[src/rtl/mem_port_arbiter.sv]
// mem_port_arbiter: shares one combinational-read memory between the fetch
// (I, read-only) and memory-stage (D, read/write) requesters. One access is
// granted per cycle, D has priority, and a saturating starvation counter
// forces an I grant after MAX_WAIT consecutive denials. Read data is
// registered and returned with a one-cycle rvalid pulse; accesses that run
// past MEM_BYTES are still granted but flagged, with writes suppressed and
// read data forced to zero.
module mem_port_arbiter #(
    parameter int BYTE_SIZE  = 4,
    parameter int ADDR_WIDTH = 12,
    parameter int MEM_BYTES  = 56,
    parameter int MAX_WAIT   = 3
) (
    input  logic                     clk,
    input  logic                     rst_n,

    // fetch port
    input  logic                     i_req,
    input  logic [ADDR_WIDTH-1:0]    i_addr,
    output logic                     i_gnt,
    output logic                     i_rvalid,
    output logic [8*BYTE_SIZE-1:0]   i_rdata,
    output logic                     i_err,

    // data port
    input  logic                     d_req,
    input  logic                     d_we,
    input  logic [ADDR_WIDTH-1:0]    d_addr,
    input  logic [8*BYTE_SIZE-1:0]   d_wdata,
    output logic                     d_gnt,
    output logic                     d_rvalid,
    output logic [8*BYTE_SIZE-1:0]   d_rdata,
    output logic                     d_err,

    // memory side
    output logic                     mem_we,
    output logic [ADDR_WIDTH-1:0]    mem_addr,
    output logic [8*BYTE_SIZE-1:0]   mem_wd,
    input  logic [8*BYTE_SIZE-1:0]   mem_rd
);

    // Range limits held one bit wider than the address so addr + BYTE_SIZE
    // cannot wrap back into range.
    localparam logic [ADDR_WIDTH:0] ACC_BYTES = (ADDR_WIDTH+1)'(BYTE_SIZE);
    localparam logic [ADDR_WIDTH:0] MEM_LIMIT = (ADDR_WIDTH+1)'(MEM_BYTES);
    localparam logic [3:0]          WAIT_MAX  = 4'(MAX_WAIT);

    typedef enum logic [1:0] {
        SEL_NONE = 2'd0,
        SEL_I    = 2'd1,
        SEL_D    = 2'd2
    } sel_t;

    sel_t                   sel;
    logic [ADDR_WIDTH-1:0]  sel_addr;
    logic [ADDR_WIDTH-1:0]  last_addr;
    logic                   i_oor;
    logic                   d_oor;
    logic [3:0]             wait_cnt;
    logic [3:0]             wait_nxt;
    logic                   force_i;

    function automatic logic out_of_range(input logic [ADDR_WIDTH-1:0] a);
        return (({1'b0, a} + ACC_BYTES) > MEM_LIMIT);
    endfunction

    assign i_oor = out_of_range(i_addr);
    assign d_oor = out_of_range(d_addr);

    // Arbitration: forced fetch first, then D, then I; nothing during reset.
    always_comb begin
        sel = SEL_NONE;
        if (rst_n) begin
            if (force_i && i_req) begin
                sel = SEL_I;
            end else if (d_req) begin
                sel = SEL_D;
            end else if (i_req) begin
                sel = SEL_I;
            end
        end
    end

    assign i_gnt = (sel == SEL_I);
    assign d_gnt = (sel == SEL_D);

    // Address mux: winner's address, or the last granted address when idle.
    always_comb begin
        sel_addr = last_addr;
        case (sel)
            SEL_I:   sel_addr = i_addr;
            SEL_D:   sel_addr = d_addr;
            default: sel_addr = last_addr;
        endcase
    end

    assign mem_addr = sel_addr;
    assign mem_wd   = d_wdata;
    assign mem_we   = d_gnt & d_we & ~d_oor;

    // Remember the most recent granted address for idle cycles.
    always_ff @(posedge clk or negedge rst_n) begin
        if (!rst_n) begin
            last_addr <= '0;
        end else if (sel != SEL_NONE) begin
            last_addr <= sel_addr;
        end
    end

    // Fetch response: one-cycle valid pulse, data held between pulses.
    always_ff @(posedge clk or negedge rst_n) begin
        if (!rst_n) begin
            i_rvalid <= 1'b0;
            i_err    <= 1'b0;
            i_rdata  <= '0;
        end else begin
            i_rvalid <= i_gnt;
            i_err    <= i_gnt & i_oor;
            if (i_gnt) begin
                i_rdata <= i_oor ? '0 : mem_rd;
            end
        end
    end

    // Data response: writes and out-of-range reads return zero data.
    always_ff @(posedge clk or negedge rst_n) begin
        if (!rst_n) begin
            d_rvalid <= 1'b0;
            d_err    <= 1'b0;
            d_rdata  <= '0;
        end else begin
            d_rvalid <= d_gnt;
            d_err    <= d_gnt & d_oor;
            if (d_gnt) begin
                d_rdata <= (d_we || d_oor) ? '0 : mem_rd;
            end
        end
    end

    // Next starvation count: saturating increment on denial, else clear.
    always_comb begin
        wait_nxt = '0;
        if (i_req && !i_gnt) begin
            wait_nxt = (wait_cnt == 4'hF) ? wait_cnt : wait_cnt + 4'd1;
        end
    end

    // Starvation state: force_i raised once the count reaches MAX_WAIT and
    // held until the fetch is actually granted.
    always_ff @(posedge clk or negedge rst_n) begin
        if (!rst_n) begin
            wait_cnt <= '0;
            force_i  <= 1'b0;
        end else begin
            wait_cnt <= wait_nxt;
            if (i_gnt) begin
                force_i <= 1'b0;
            end else if (wait_nxt >= WAIT_MAX) begin
                force_i <= 1'b1;
            end
        end
    end

endmodule

[config.mk]
export PLATFORM = ihp-sg13g2
export DESIGN_NAME = mem_port_arbiter
export DESIGN_NICKNAME = d
export VERILOG_FILES = /design/src/rtl/mem_port_arbiter.sv
export SDC_FILE = /design/constraint.sdc
export NUM_CORES = 1
export LEC_CHECK = 0
export BUFFER_PORTS_ARGS = -buffer_cell sg13g2_buf_2
export CORE_MARGIN = 25
export CORE_UTILIZATION = 25
export CTS_BUF_LIST = sg13g2_buf_4 sg13g2_buf_8
export DETAILED_ROUTE_END_ITERATION = 6
export MAX_ROUTING_LAYER = Metal4
export PLACE_DENSITY = 0.46
export SYNTH_ARGS = -nofsm -noshare
export SYNTH_HDL_FRONTEND = slang
export SYNTH_SLANG_ARGS = --single-unit
[constraint.sdc]
create_clock -name clk -period 2.51 [get_ports clk]
set_input_delay 0.251 -clock clk [delete_from_list [all_inputs] [get_ports clk]]
set_output_delay 0.251 -clock clk [all_outputs]
set_load 0.01 [all_outputs]
After elaboration in Yosys (flattened, before gate mapping)
Cells that the tools add are included.
{"block": "totals", "ff_bits": 85, "elab_cells": 40}
{"block": "op_classes", "add_sub_neg": 3, "n_lt_le_gt_ge": 3, "eq_ne": 3, "n_mux": 11, "bitwise": 5, "reduce_logical": 6}
{"operator": "$mux 32", "count": 2}
{"operator": "$add 12x3->13 const B", "count": 2}
{"operator": "$gt 13x6->1 const B", "count": 2}
{"operator": "$pmux 12 s2", "count": 1}
{"operator": "$mux 4", "count": 2}
{"operator": "$mux 2", "count": 3}
{"operator": "$add 4x1->4 const B", "count": 1}
{"operator": "$and 1x1->1", "count": 4}
{"operator": "$eq 4x4->1 const B", "count": 1}
{"operator": "$ge 4x2->1 const B", "count": 1}
{"operator": "$reduce_bool 2->1", "count": 2}
{"operator": "$mux 1", "count": 3}
{"operator": "$eq 2x1->1 const B", "count": 1}
{"operator": "$eq 2x2->1 const B", "count": 1}
{"operator": "$logic_and 1x1->1", "count": 2}
{"operator": "$logic_not 1->1", "count": 1}
{"operator": "$logic_or 1x1->1", "count": 1}
{"operator": "$not 1->1", "count": 1}

Logic depth before layout (Yosys ltp)
Gate-level depths: netlist of run 1.
{"block": "logic_depth", "word_depth": 11, "mapped_depth": 7, "depth_no_buf": 5}

Least setup slack after synthesis of run 1
Ideal clock, no wire load.
{"block": "synth_timing", "path_type": "input to output", "start": "input port d_req", "end": "output port mem_addr[0]", "arrival_ns": 0.803, "path_slack_ns": 1.456, "path_stages": 6, "cell_sequence": "nand2b_1 -> nand3_1 -> buf_2 -> buf_4 -> buf_2 -> o21ai_1"}
{"block": "synth_between", "elab_chain_len": 5, "word_cells_on_any_way": 6}
{"item": "start: declaration", "line_no": "26", "rtl": "input logic d_req,"}
{"item": "$mux 2 (*)", "line_no": "76", "rtl": "end else if (d_req) begin"}
{"item": "$mux 2 (*)", "line_no": "74", "rtl": "if (force_i && i_req) begin"}
{"item": "$mux 2 (*)", "line_no": "73", "rtl": "if (rst_n) begin"}
{"item": "$eq 2x2->1 or $eq 2x1->1 (tied branches)", "line_no": "90", "rtl": "case (sel)"}
{"item": "$pmux 12 s2 (*)", "line_no": "90"}
{"item": "end: declaration", "line_no": "37", "rtl": "output logic [ADDR_WIDTH-1:0] mem_addr,"}
Every way passes the cells marked *; elsewhere a longest branch is shown, timed or not.

Worst setup path after layout of run 1
{"block": "layout_timing", "start": "register force_i", "end": "output port mem_addr[6]"}
{"block": "layout_between", "elab_chain_len": 5, "word_cells_on_any_way": 6}
{"item": "start: declaration", "line_no": "61", "rtl": "logic force_i;"}
{"item": "start signal: assignment", "line_no": "153", "rtl": "force_i <= 1'b0;"}
{"item": "start signal: assignment", "line_no": "157", "rtl": "force_i <= 1'b0;"}
{"item": "start signal: assignment", "line_no": "159", "rtl": "force_i <= 1'b1;"}
{"item": "$logic_and 1x1->1 (*)", "line_no": "74"}
{"item": "$mux 2 (*)", "line_no": "74"}
{"item": "$mux 2 (*)", "line_no": "73"}
{"item": "$eq 2x2->1 or $eq 2x1->1 (tied branches)", "line_no": "90"}
{"item": "$pmux 12 s2 (*)", "line_no": "90"}
Marks and branches as above.

==> results of run 1 <==
final timing paths:
| check | cells past startpoint | startpoint | endpoint | slack, ns |
|---|---|---|---|---|
| worst max-delay path | 8 | force_i | mem_addr[6] | 0.63 |
| worst min-delay path | 3 | mem_rd[10] | i_rdata[10] | 0.19 |
| worst max register to register | 9 | force_i | i_rdata[2] | 0.88 |
| worst min register to register | 2 | d_rdata[28] | d_rdata[28] | 0.28 |
| max in group asynchronous | 5 | rst_n | i_rdata[2] | 1.23 |
| min in group asynchronous | 1 | rst_n | force_i | 0.24 |
layer usage:
layer / vias up / GRT usage, % / wire [µm]
Metal5: - / - / 0
Metal4: 0 / 0.2019 / 228
Metal3: 55 / 9.239 / 9274
Metal2: 1612 / 12.44 / 9816
Metal1: 1750 / - / -
report_power, final:
group | internal [mW] | switching [mW]
clock | 0.506 | 0.374
combinational | 0.0868 | 0.148
sequential | 1.89 | 0.0136
total | 2.49 | 0.535
Yosys cell counts:
cell type / number / area [µm²]
nand2_1: 133 / 965.3
inv_4: 2 / 21.77
and2_1: 1 / 9.072
nor3_2: 1 / 16.33
buf_4: 4 / 58.06
nand2_2: 1 / 10.89
buf_1: 39 / 283.0
buf_16: 3 / 136.1
or3_1: 1 / 12.70
a21oi_1: 6 / 54.43
buf_8: 1 / 23.59
nand3_1: 4 / 36.29
buf_2: 11 / 99.79
and3_1: 1 / 12.70
nand2b_1: 1 / 9.072
o21ai_1: 92 / 834.6
dfrbpq_1: 85 / 4164
or4_1: 1 / 14.52
nor2_1: 4 / 29.03
inv_1: 17 / 92.53
a21o_1: 2 / 25.40
nor3_1: 4 / 36.29
nor4_2: 1 / 21.77
a22oi_1: 12 / 130.2
layout by cell type, fill, tap and decap left out:
cell / Yosys / layout
nor3_2: 1 / 1
dfrbpq_1: 85 / 85
and3_1: 1 / 1
nand2b_1: 1 / 1
nor3_1: 4 / 4
inv_4: 2 / 2
nor2_1: 4 / 4
or4_1: 1 / 1
nand3_1: 4 / 4
or3_1: 1 / 1
nand2_1: 133 / 133
a21o_1: 2 / 2
buf_2: 11 / 143
a22oi_1: 12 / 12
buf_8: 1 / 17
and2_1: 1 / 1
nor4_2: 1 / 1
nand2_2: 1 / 1
buf_1: 39 / 47
inv_1: 17 / 28
o21ai_1: 92 / 92
a21oi_1: 6 / 6
worst max-delay path, cell delays in order (launching register included):
cell	delay, ns
dfrbpq_1	0.18
nand2_1	0.04
nand3_1	0.33
inv_4	0.12
buf_1	0.18
buf_1	0.22
a22oi_1	0.15
o21ai_1	0.06
buf_2	0.11
cell type report:
| class | count | area, µm² |
|---|---|---|
| Timing Repair Buffer | 190 | 1638 |
| Fill cell | 1921 | 19350 |
| Inverter | 19 | 114.3 |
| Sequential cell | 85 | 4164 |
| Multi-Input combinational cell | 265 | 2219 |
| Clock buffer | 17 | 401.0 |
| Clock inverter | 11 | 59.88 |
logic make-up after synthesis:
group / Yosys count / share of synthesized area [%]
simple gates: 153 / 16.54
compound gates: 112 / 14.72
flops: 85 / 58.67
buf+inv: 77 / 10.07
per-stage QoR:
stage	cells	hold WS (ns)	power, mW
2_1_floorplan	427	0.2869	2.045
3_3_place_gp	559	0.2703	2.166
3_5_place_dp	559	0.2764	2.167
4_1_cts	587	0.1731	3.056
5_1_grt	587	0.1683	3.135
6_report	587	0.1927	3.025
state kept, by name, indices dropped and copies added (netlist names):
name / cells
last_addr: 12
d_err: 1
d_rvalid: 1
wait_cnt: 4
i_err: 1
i_rdata: 32
i_rvalid: 1
d_rdata: 32
force_i: 1
==> flow_summary.yaml, run 1 <==
timing:
  slew_headroom_pct: 84.84
  finalWorstSetupSlack_ns: 0.6344
  fmax_mhz: 533.2
  rsz0062_at_grt: "no"
  slew_viol_final: 0
  drv_fanout: 1
  tns_ns: 0
  min_period_ns: 1.876
  skew_ns: 0.002830
  tightest_slew_ns: 0.3801
  setup_viol: 0
  min_period_over_period_pct: 74.72
  hold_viol: 0
finish:
  fin_util_pct: 30.77
  drive_gt1_share_pct: 28.11
  stdcell_area_um2: 8597
  layout.nets: 671
  syn_to_final_growth_pct: 21.11
  n_antenna_cell: 0
clock_tree:
  cts-htree-levels: 4
  cts_setup_buffers: 0
  ctsHoldBuffers: 0
  clk_path_buf_depth: 2
  ctsRootBufferMaster: "buf_8"
  numCtsBuffers: 17
  clk_latency_ns: 0.23
  clk_pin_slew_ns: 0.03
  ctsResizeCount: 0
  cts_num_sinks: 85
  tritoncts: "built"
yosys:
  syn_inst: 427
  yosys_warnings: 1
  ys_ff_latch: 85
  avgSynthCellArea_um2: 16.62
  synth_area_um2: 7098
  yosysSeqAreaShare_pct: 58.67
  syn-num-nets: 520
  yosysUniqueCellTypes: 24
die:
  row_count: 44
  die_h_um: 218.5
  die_x_um: 218.5
  core_area_um2: 27940
  tap_cells: 0
  fp.dieArea_um2: 47740
  pin_count: 208
  start_util_pct: 25.40
placement:
  hpwlAfterDp_um: 15990
  portBuffers: 143
  routabilityCongestion: 0.6960
  place_area_um2: 8136
  place_ws_ns: 0.6594
route:
  routedWlPerCell_um: 32.91
  drt_iter0_markers: 128
  drc_errors: 0
  via_per_inst: 5.821
  routed_wl_um: 19320
  ant_nets: 0
  drt_pre_antenna_iters: 4
  num_vias: 3417
global_routing:
  antenna_found_initial: 0
  grt_pass1_wl_um: 28050
  grtUsageTotal_pct: 7.462
  gr-total-overflow: 0
  first_global_vias: 3788
  grt_start_max_net_pins: 17
power:
  p_leak_nw: 1240
  power_density_nw_per_um2: 351.8
  ir_drop_mv: 2.990
run_status:
  violations: "max-fanout violations"
  status: "complete, but fails checks"
critical_path:
  startpoint_type: "register"
  cp-end-kind: "output pin"
  critPathKind: "register to output pin"
  cp_data_arrival_time_ns: 1.62
  crit_fanout: 8
  crit_required_ns: 2.26
worst_hold_path:
  hold_path_class: "input pin to register"
run:
  maxCapViolations: 0
(Power assumes the default switching activity.)
==> inputs of run 2 (changes only) <==
Settings changed: PLACE_DENSITY 0.46 to 0.47.
Clock period 2.51 ns to 1.5 ns, I/O delays scaled along.
==> run 2 against run 1 <==
Net effect:
- combinational power up 72%
- largest cell class unchanged
- worst hold slack worse by 0.097 ns
- die area unchanged
- cell count increased by 1.5%
- critical path depth is 2 lower
- via count down 0.85%
- sequential power increased by 67%
- the flow still finishes with violations (max-fanout violations)
- sequential share of layout area down 0.62 points
- register-to-register slack worse by 0.53 ns
- sequential cell count stayed put
- first-iteration DRC count increased by 0.78%
==> flow_summary.yaml, run 2 (synthesis gave the netlist of run 1 again) <==
placement:
  portBuffers: 143
  hpwlAfterDp_um: 16080
  routabilityCongestion: 0.6938
  place_area_um2: 8246
critical_path:
  rrSetupSlack_ns: 0.35
  crit_required_ns: 1.35
  cp-end-kind: "output pin"
  critPathKind: "register to output pin"
  cp_data_arrival_time_ns: 1.21
  r2r_end: "d_rdata[3]"
  r2r_start: "force_i"
  crit_start: "force_i"
  crit_end: "mem_addr[5]"
  r2r_cells: 7
  startpoint_type: "register"
  crit_fanout: 7
finish:
  syn_to_final_growth_pct: 22.67
  top_regs: "d_rdata x32, i_rdata x32, last_addr x12"
  layout.nets: 680
  n_antenna_cell: 0
  fill_cells: 1894
  stdcell_area_um2: 8707
  final_cell_mix: "buf_2, nand2_1, o21ai_1"
  drive_gt1_share_pct: 29.53
  final_common_cell: "buf_2"
timing:
  skew_ns: 0.002949
  tns_ns: 0
  min_period_over_period_pct: 90.77
  min_period_ns: 1.362
  drv_fanout: 1
  rsz0062_at_grt: "no"
  slew_headroom_pct: 86.18
  tightest_slew_ns: 0.3465
  fmax_mhz: 734.5
  setup_viol: 0
  hold_viol: 0
  slew_viol_final: 0
die:
  core_area_um2: 27940
  pin_count: 208
  die_h_um: 218.5
  die_x_um: 218.5
  fp.dieArea_um2: 47740
  tap_cells: 0
  start_util_pct: 25.40
  row_count: 44
power:
  p_leak_nw: 1240
  power_frac_seq_pct: 62.8
  intPower_mw: 4.173
  clkPwrFrac_pct: 29.3
  power.switching_fraction_pct: 17.90
  power_switching_mw: 0.9099
  ir_drop_mv: 7.984
  comb_power_share_pct: 7.9
  power_density_nw_per_um2: 583.9
route:
  routedWlPerCell_um: 32.93
  drt-metal2-wl_um: 9743
  wl_metal3_um: 9739
  drt_pre_antenna_iters: 4
  ant_nets: 0
  drc_errors: 0
  via_per_inst: 5.685
  drt_iter0_markers: 129
  wl_metal4_um: 141
  num_vias: 3388
  routed_wl_um: 19620
clock_tree:
  cts-htree-levels: 4
  clk_path_buf_depth: 2
  tritoncts: "built"
  ctsRootBufferMaster: "buf_8"
  ctsResizeCount: 0
  numCtsBuffers: 17
  cts_setup_buffers: 0
  clk_pin_slew_ns: 0.03
  clk_latency_ns: 0.23
  cts_num_sinks: 85
  ctsHoldBuffers: 0
global_routing:
  grt_pass1_wl_um: 28320
  gr-total-overflow: 0
  grt_start_max_net_pins: 17
  first_global_vias: 3783
  antenna_found_initial: 0
  grtUsageTotal_pct: 7.660
worst_hold_path:
  worstHoldStart: "mem_rd[30]"
  hold_path_class: "input pin to register"
  hold_depth: 3
run_status:
  violations: "max-fanout violations"
  status: "complete, but fails checks"
run:
  maxCapViolations: 0
## run 2: through the flow
step	power, mW	instances	util [%]	setup slack (ns)	hold WS (ns)
after floorplan	3.422	427	-	0.5854	0.2470
after global placement	3.632	568	29.51	0.3112	0.2713
after detailed placement	3.636	568	29.51	0.2962	0.2744
after CTS	5.142	596	31.16	0.1010	0.07140
after global routing	5.272	596	31.16	0.002132	0.07312
final	5.084	596	31.16	0.1385	0.09520
## run 2: worst min-delay path by stage
stage	endpoint	slack, ns
5_1_grt	i_rdata[3]	0.07
6_report	d_rdata[30]	0.1
3_5_place_dp	i_rdata[22]	0.27
2_1_floorplan	d_err	0.25
3_3_place_gp	i_rdata[23]	0.27
4_1_cts	i_rdata[4]	0.07
## run 2: worst max-delay path, stage by stage, from the launching register on
cell      delay, ns
dfrbpq_1       0.20
nand2b_1       0.09
nand3_1        0.18
buf_2          0.17
buf_2          0.12
o21ai_1        0.11
buf_2          0.11
## run 2: final cells by class
type                    instances  area, µm²  area share [%]
flip-flops and latches         85       4164           47.82
multi-input cells             265       2219           25.48
repair buffers                199       1749           20.09
clock buffers                  17      401.0           4.605
inverters                      19      114.3           1.313
clock inverters                11      59.88          0.6876
## run 2: metal layers
layer / up-vias / GRT usage [%] / share of wire (%)
Metal5: - / - / 0
Metal4: 0 / 0.1927 / 0.72
Metal3: 40 / 9.911 / 50
Metal2: 1576 / 12.24 / 50
Metal1: 1772 / - / -
## run 2: power by group through the flow
stage | Sequential [mW] | Combinational, mW | Clock [mW]
finish | 3.19 | 0.404 | 1.49
global route | 3.19 | 0.454 | 1.62
CTS | 3.19 | 0.414 | 1.54
detailed placement | 3.22 | 0.413 | 0
global placement | 3.22 | 0.411 | 0
floorplan | 3.22 | 0.200 | 0
==> inputs of run 3 (changes only) <==
Settings changed: CORE_UTILIZATION 25 to 44, CTS_CLUSTER_SIZE set to 6, PLACE_DENSITY 0.47 to 0.77.
==> run 3 against run 2 <==
Net effect:
- the run still ends with max-fanout violations unresolved
- sequential cell count did not move
- worst setup slack worse by 0.051 ns
- clock power down 4%
- clock skew increased by 0.0031 ns
- via count rose by 7.3%
- cell count is 7.2% higher
- sequential share of layout area shrank 3.4 points
- register-to-register slack about the same
- maximum frequency shrank 3.6%
- cell area up 7.8%
- combinational power grew 17%
- wire length fell by 4.7%
- critical path type unchanged
- largest cell class unchanged
==> flow_summary.yaml, run 3 (synthesis gave the netlist of run 1 again) <==
run_status:
  status: "complete, but fails checks"
  violations: "max-fanout violations"
clock_tree:
  cts-htree-levels: 4
  cts_num_sinks: 85
  ctsRootBufferMaster: "buf_4"
  numCtsBuffers: 17
  clk_latency_ns: 0.34
  clk_path_buf_depth: 2
  tritoncts: "built"
  clk_pin_slew_ns: 0.04
finish:
  layout.nets: 723
  drive_gt1_share_pct: 27.86
  final_common_cell: "buf_2"
  final_cell_mix: "buf_2, nand2_1, o21ai_1"
  top_regs: "d_rdata x32, i_rdata x32, last_addr x12"
  syn_to_final_growth_pct: 32.18
  n_antenna_cell: 0
  fill_cells: 828
  final_cells: 639
critical_path:
  path_cells: "nand2b_1 > nand3_1 > buf_4 > buf_4 > o21ai_1 > buf_2"
  startpoint_type: "register"
  cp_slowest_cell: "dfrbpq_2"
  critPathKind: "register to output pin"
  cp-end-kind: "output pin"
  crit_required_ns: 1.35
  cp_common_cell: "buf_4"
  cp_data_arrival_time_ns: 1.26
  rrSetupSlack_ns: 0.35
  cpPeakStageDelay_ns: 0.20
  crit_fanout: 8
global_routing:
  grt_pass1_wl_um: 27910
  gr-total-overflow: 0
  grt_start_max_net_pins: 17
  first_global_vias: 3853
  grtUsageTotal_pct: 11.08
  antenna_found_initial: 0
die:
  die_h_um: 177.0
  pin_count: 208
  tap_cells: 0
  core_area_um2: 15750
  start_util_pct: 45.07
  die_x_um: 177.0
  row_count: 33
  fp.dieArea_um2: 31330
placement:
  hpwlAfterDp_um: 14640
  portBuffers: 143
  dp_cells: 568
  routabilityCongestion: 0.7107
timing:
  skew_ns: 0.006025
  setup_viol: 0
  min_period_over_period_pct: 94.20
  tightest_slew_ns: 0.3321
  tns_ns: 0
  drv_fanout: 1
  hold_viol: 0
  slew_viol_final: 0
  min_period_ns: 1.413
  slew_headroom_pct: 86.75
  fmax_mhz: 707.7
route:
  routed_wl_um: 18700
  drt_pre_antenna_iters: 4
  num_vias: 3634
  ant_nets: 0
  drt_iter0_markers: 179
  routedWlPerCell_um: 29.26
  via_per_inst: 5.687
  drc_errors: 0
run:
  maxCapViolations: 0
power:
  ir_drop_mv: 8.370
  power_density_nw_per_um2: 543.0
  p_leak_nw: 465.1
worst_hold_path:
  hold_path_class: "input pin to register"
==> run 3: changes by cell type in the layout (fill, tap and decap cells not counted) <==
cell           previous run  this run
buf_1                    45        47
buf_4                     2         4
buf_8                    18        17
dfrbpq_1                 85        84
dfrbpq_2                  0         1
dlygate4sd3_1             0        40
==> run 3: path summary, 6_finish.rpt <==
check                            start           end  depth (start not counted)
setup reg to reg               force_i   i_rdata[21]                          7
max in group asynchronous        rst_n   d_rdata[20]                          4
setup / recovery               force_i   mem_addr[1]                          6
hold / removal               i_addr[8]  last_addr[8]                          3
hold reg to reg            i_rdata[29]   i_rdata[29]                          2
min in group asynchronous        rst_n   i_rdata[28]                          2
==> run 3: critical path: cells and delay by family, from the launching register on <==
family	cells	cell delay, ns
AND/OR/NAND/NOR	2	0.25
AO/OA/AOI/OAI	1	0.11
flip-flops	1	0.20
buffers and inverters	3	0.37
==> run 3: repair_timing <==
| item | CTS | global route |
|---|---|---|
| setup buffers | 0 | 3 |
| hold endpoints to repair | 59 | 7 |
| gates resized for setup | 0 | 6 |
| setup endpoints to repair | 0 | 13 |
| hold buffers | 33 | 7 |
==> run 3: routing by layer <==
layer	global-route usage, %	routed length, µm
Metal5	-	0
Metal2	18.63	9619
Metal4	0.3586	276
Metal3	13.53	8804
==> run 3: cell type report <==
cell class	instances	area, µm²	share of cell area (%)
flip-flops and latches	85	4166	44.40
inverters	19	114.3	1.218
clock inverters	11	59.88	0.6382
multi-input cells	265	2219	23.65
repair buffers	242	2431	25.91
clock buffers	17	391.9	4.177
==> run 3: power by group <==
part / switching (mW) / internal [mW] / total [mW]
Sequential: 0.0232 / 3.17 / 3.19
Clock: 0.603 / 0.826 / 1.43
Combinational: 0.256 / 0.217 / 0.473
Total: 0.882 / 4.21 / 5.09
==> run 3: through the flow <==
step | utilization (%) | area (µm²) | total power [mW] | setup WS (ns) | hold slack [ns]
global placement | 52.26 | 8230 | 3.611 | 0.3330 | 0.2702
finish | 59.58 | 9382 | 5.094 | 0.08704 | 0.01938
detailed placement | 52.26 | 8230 | 3.622 | 0.2991 | 0.2749
global route | 59.58 | 9382 | 5.251 | -0.003510 | 0.01307
floorplan | - | 7098 | 3.422 | 0.5854 | 0.2470
CTS | 58.56 | 9221 | 5.085 | 0.02510 | 0.001214
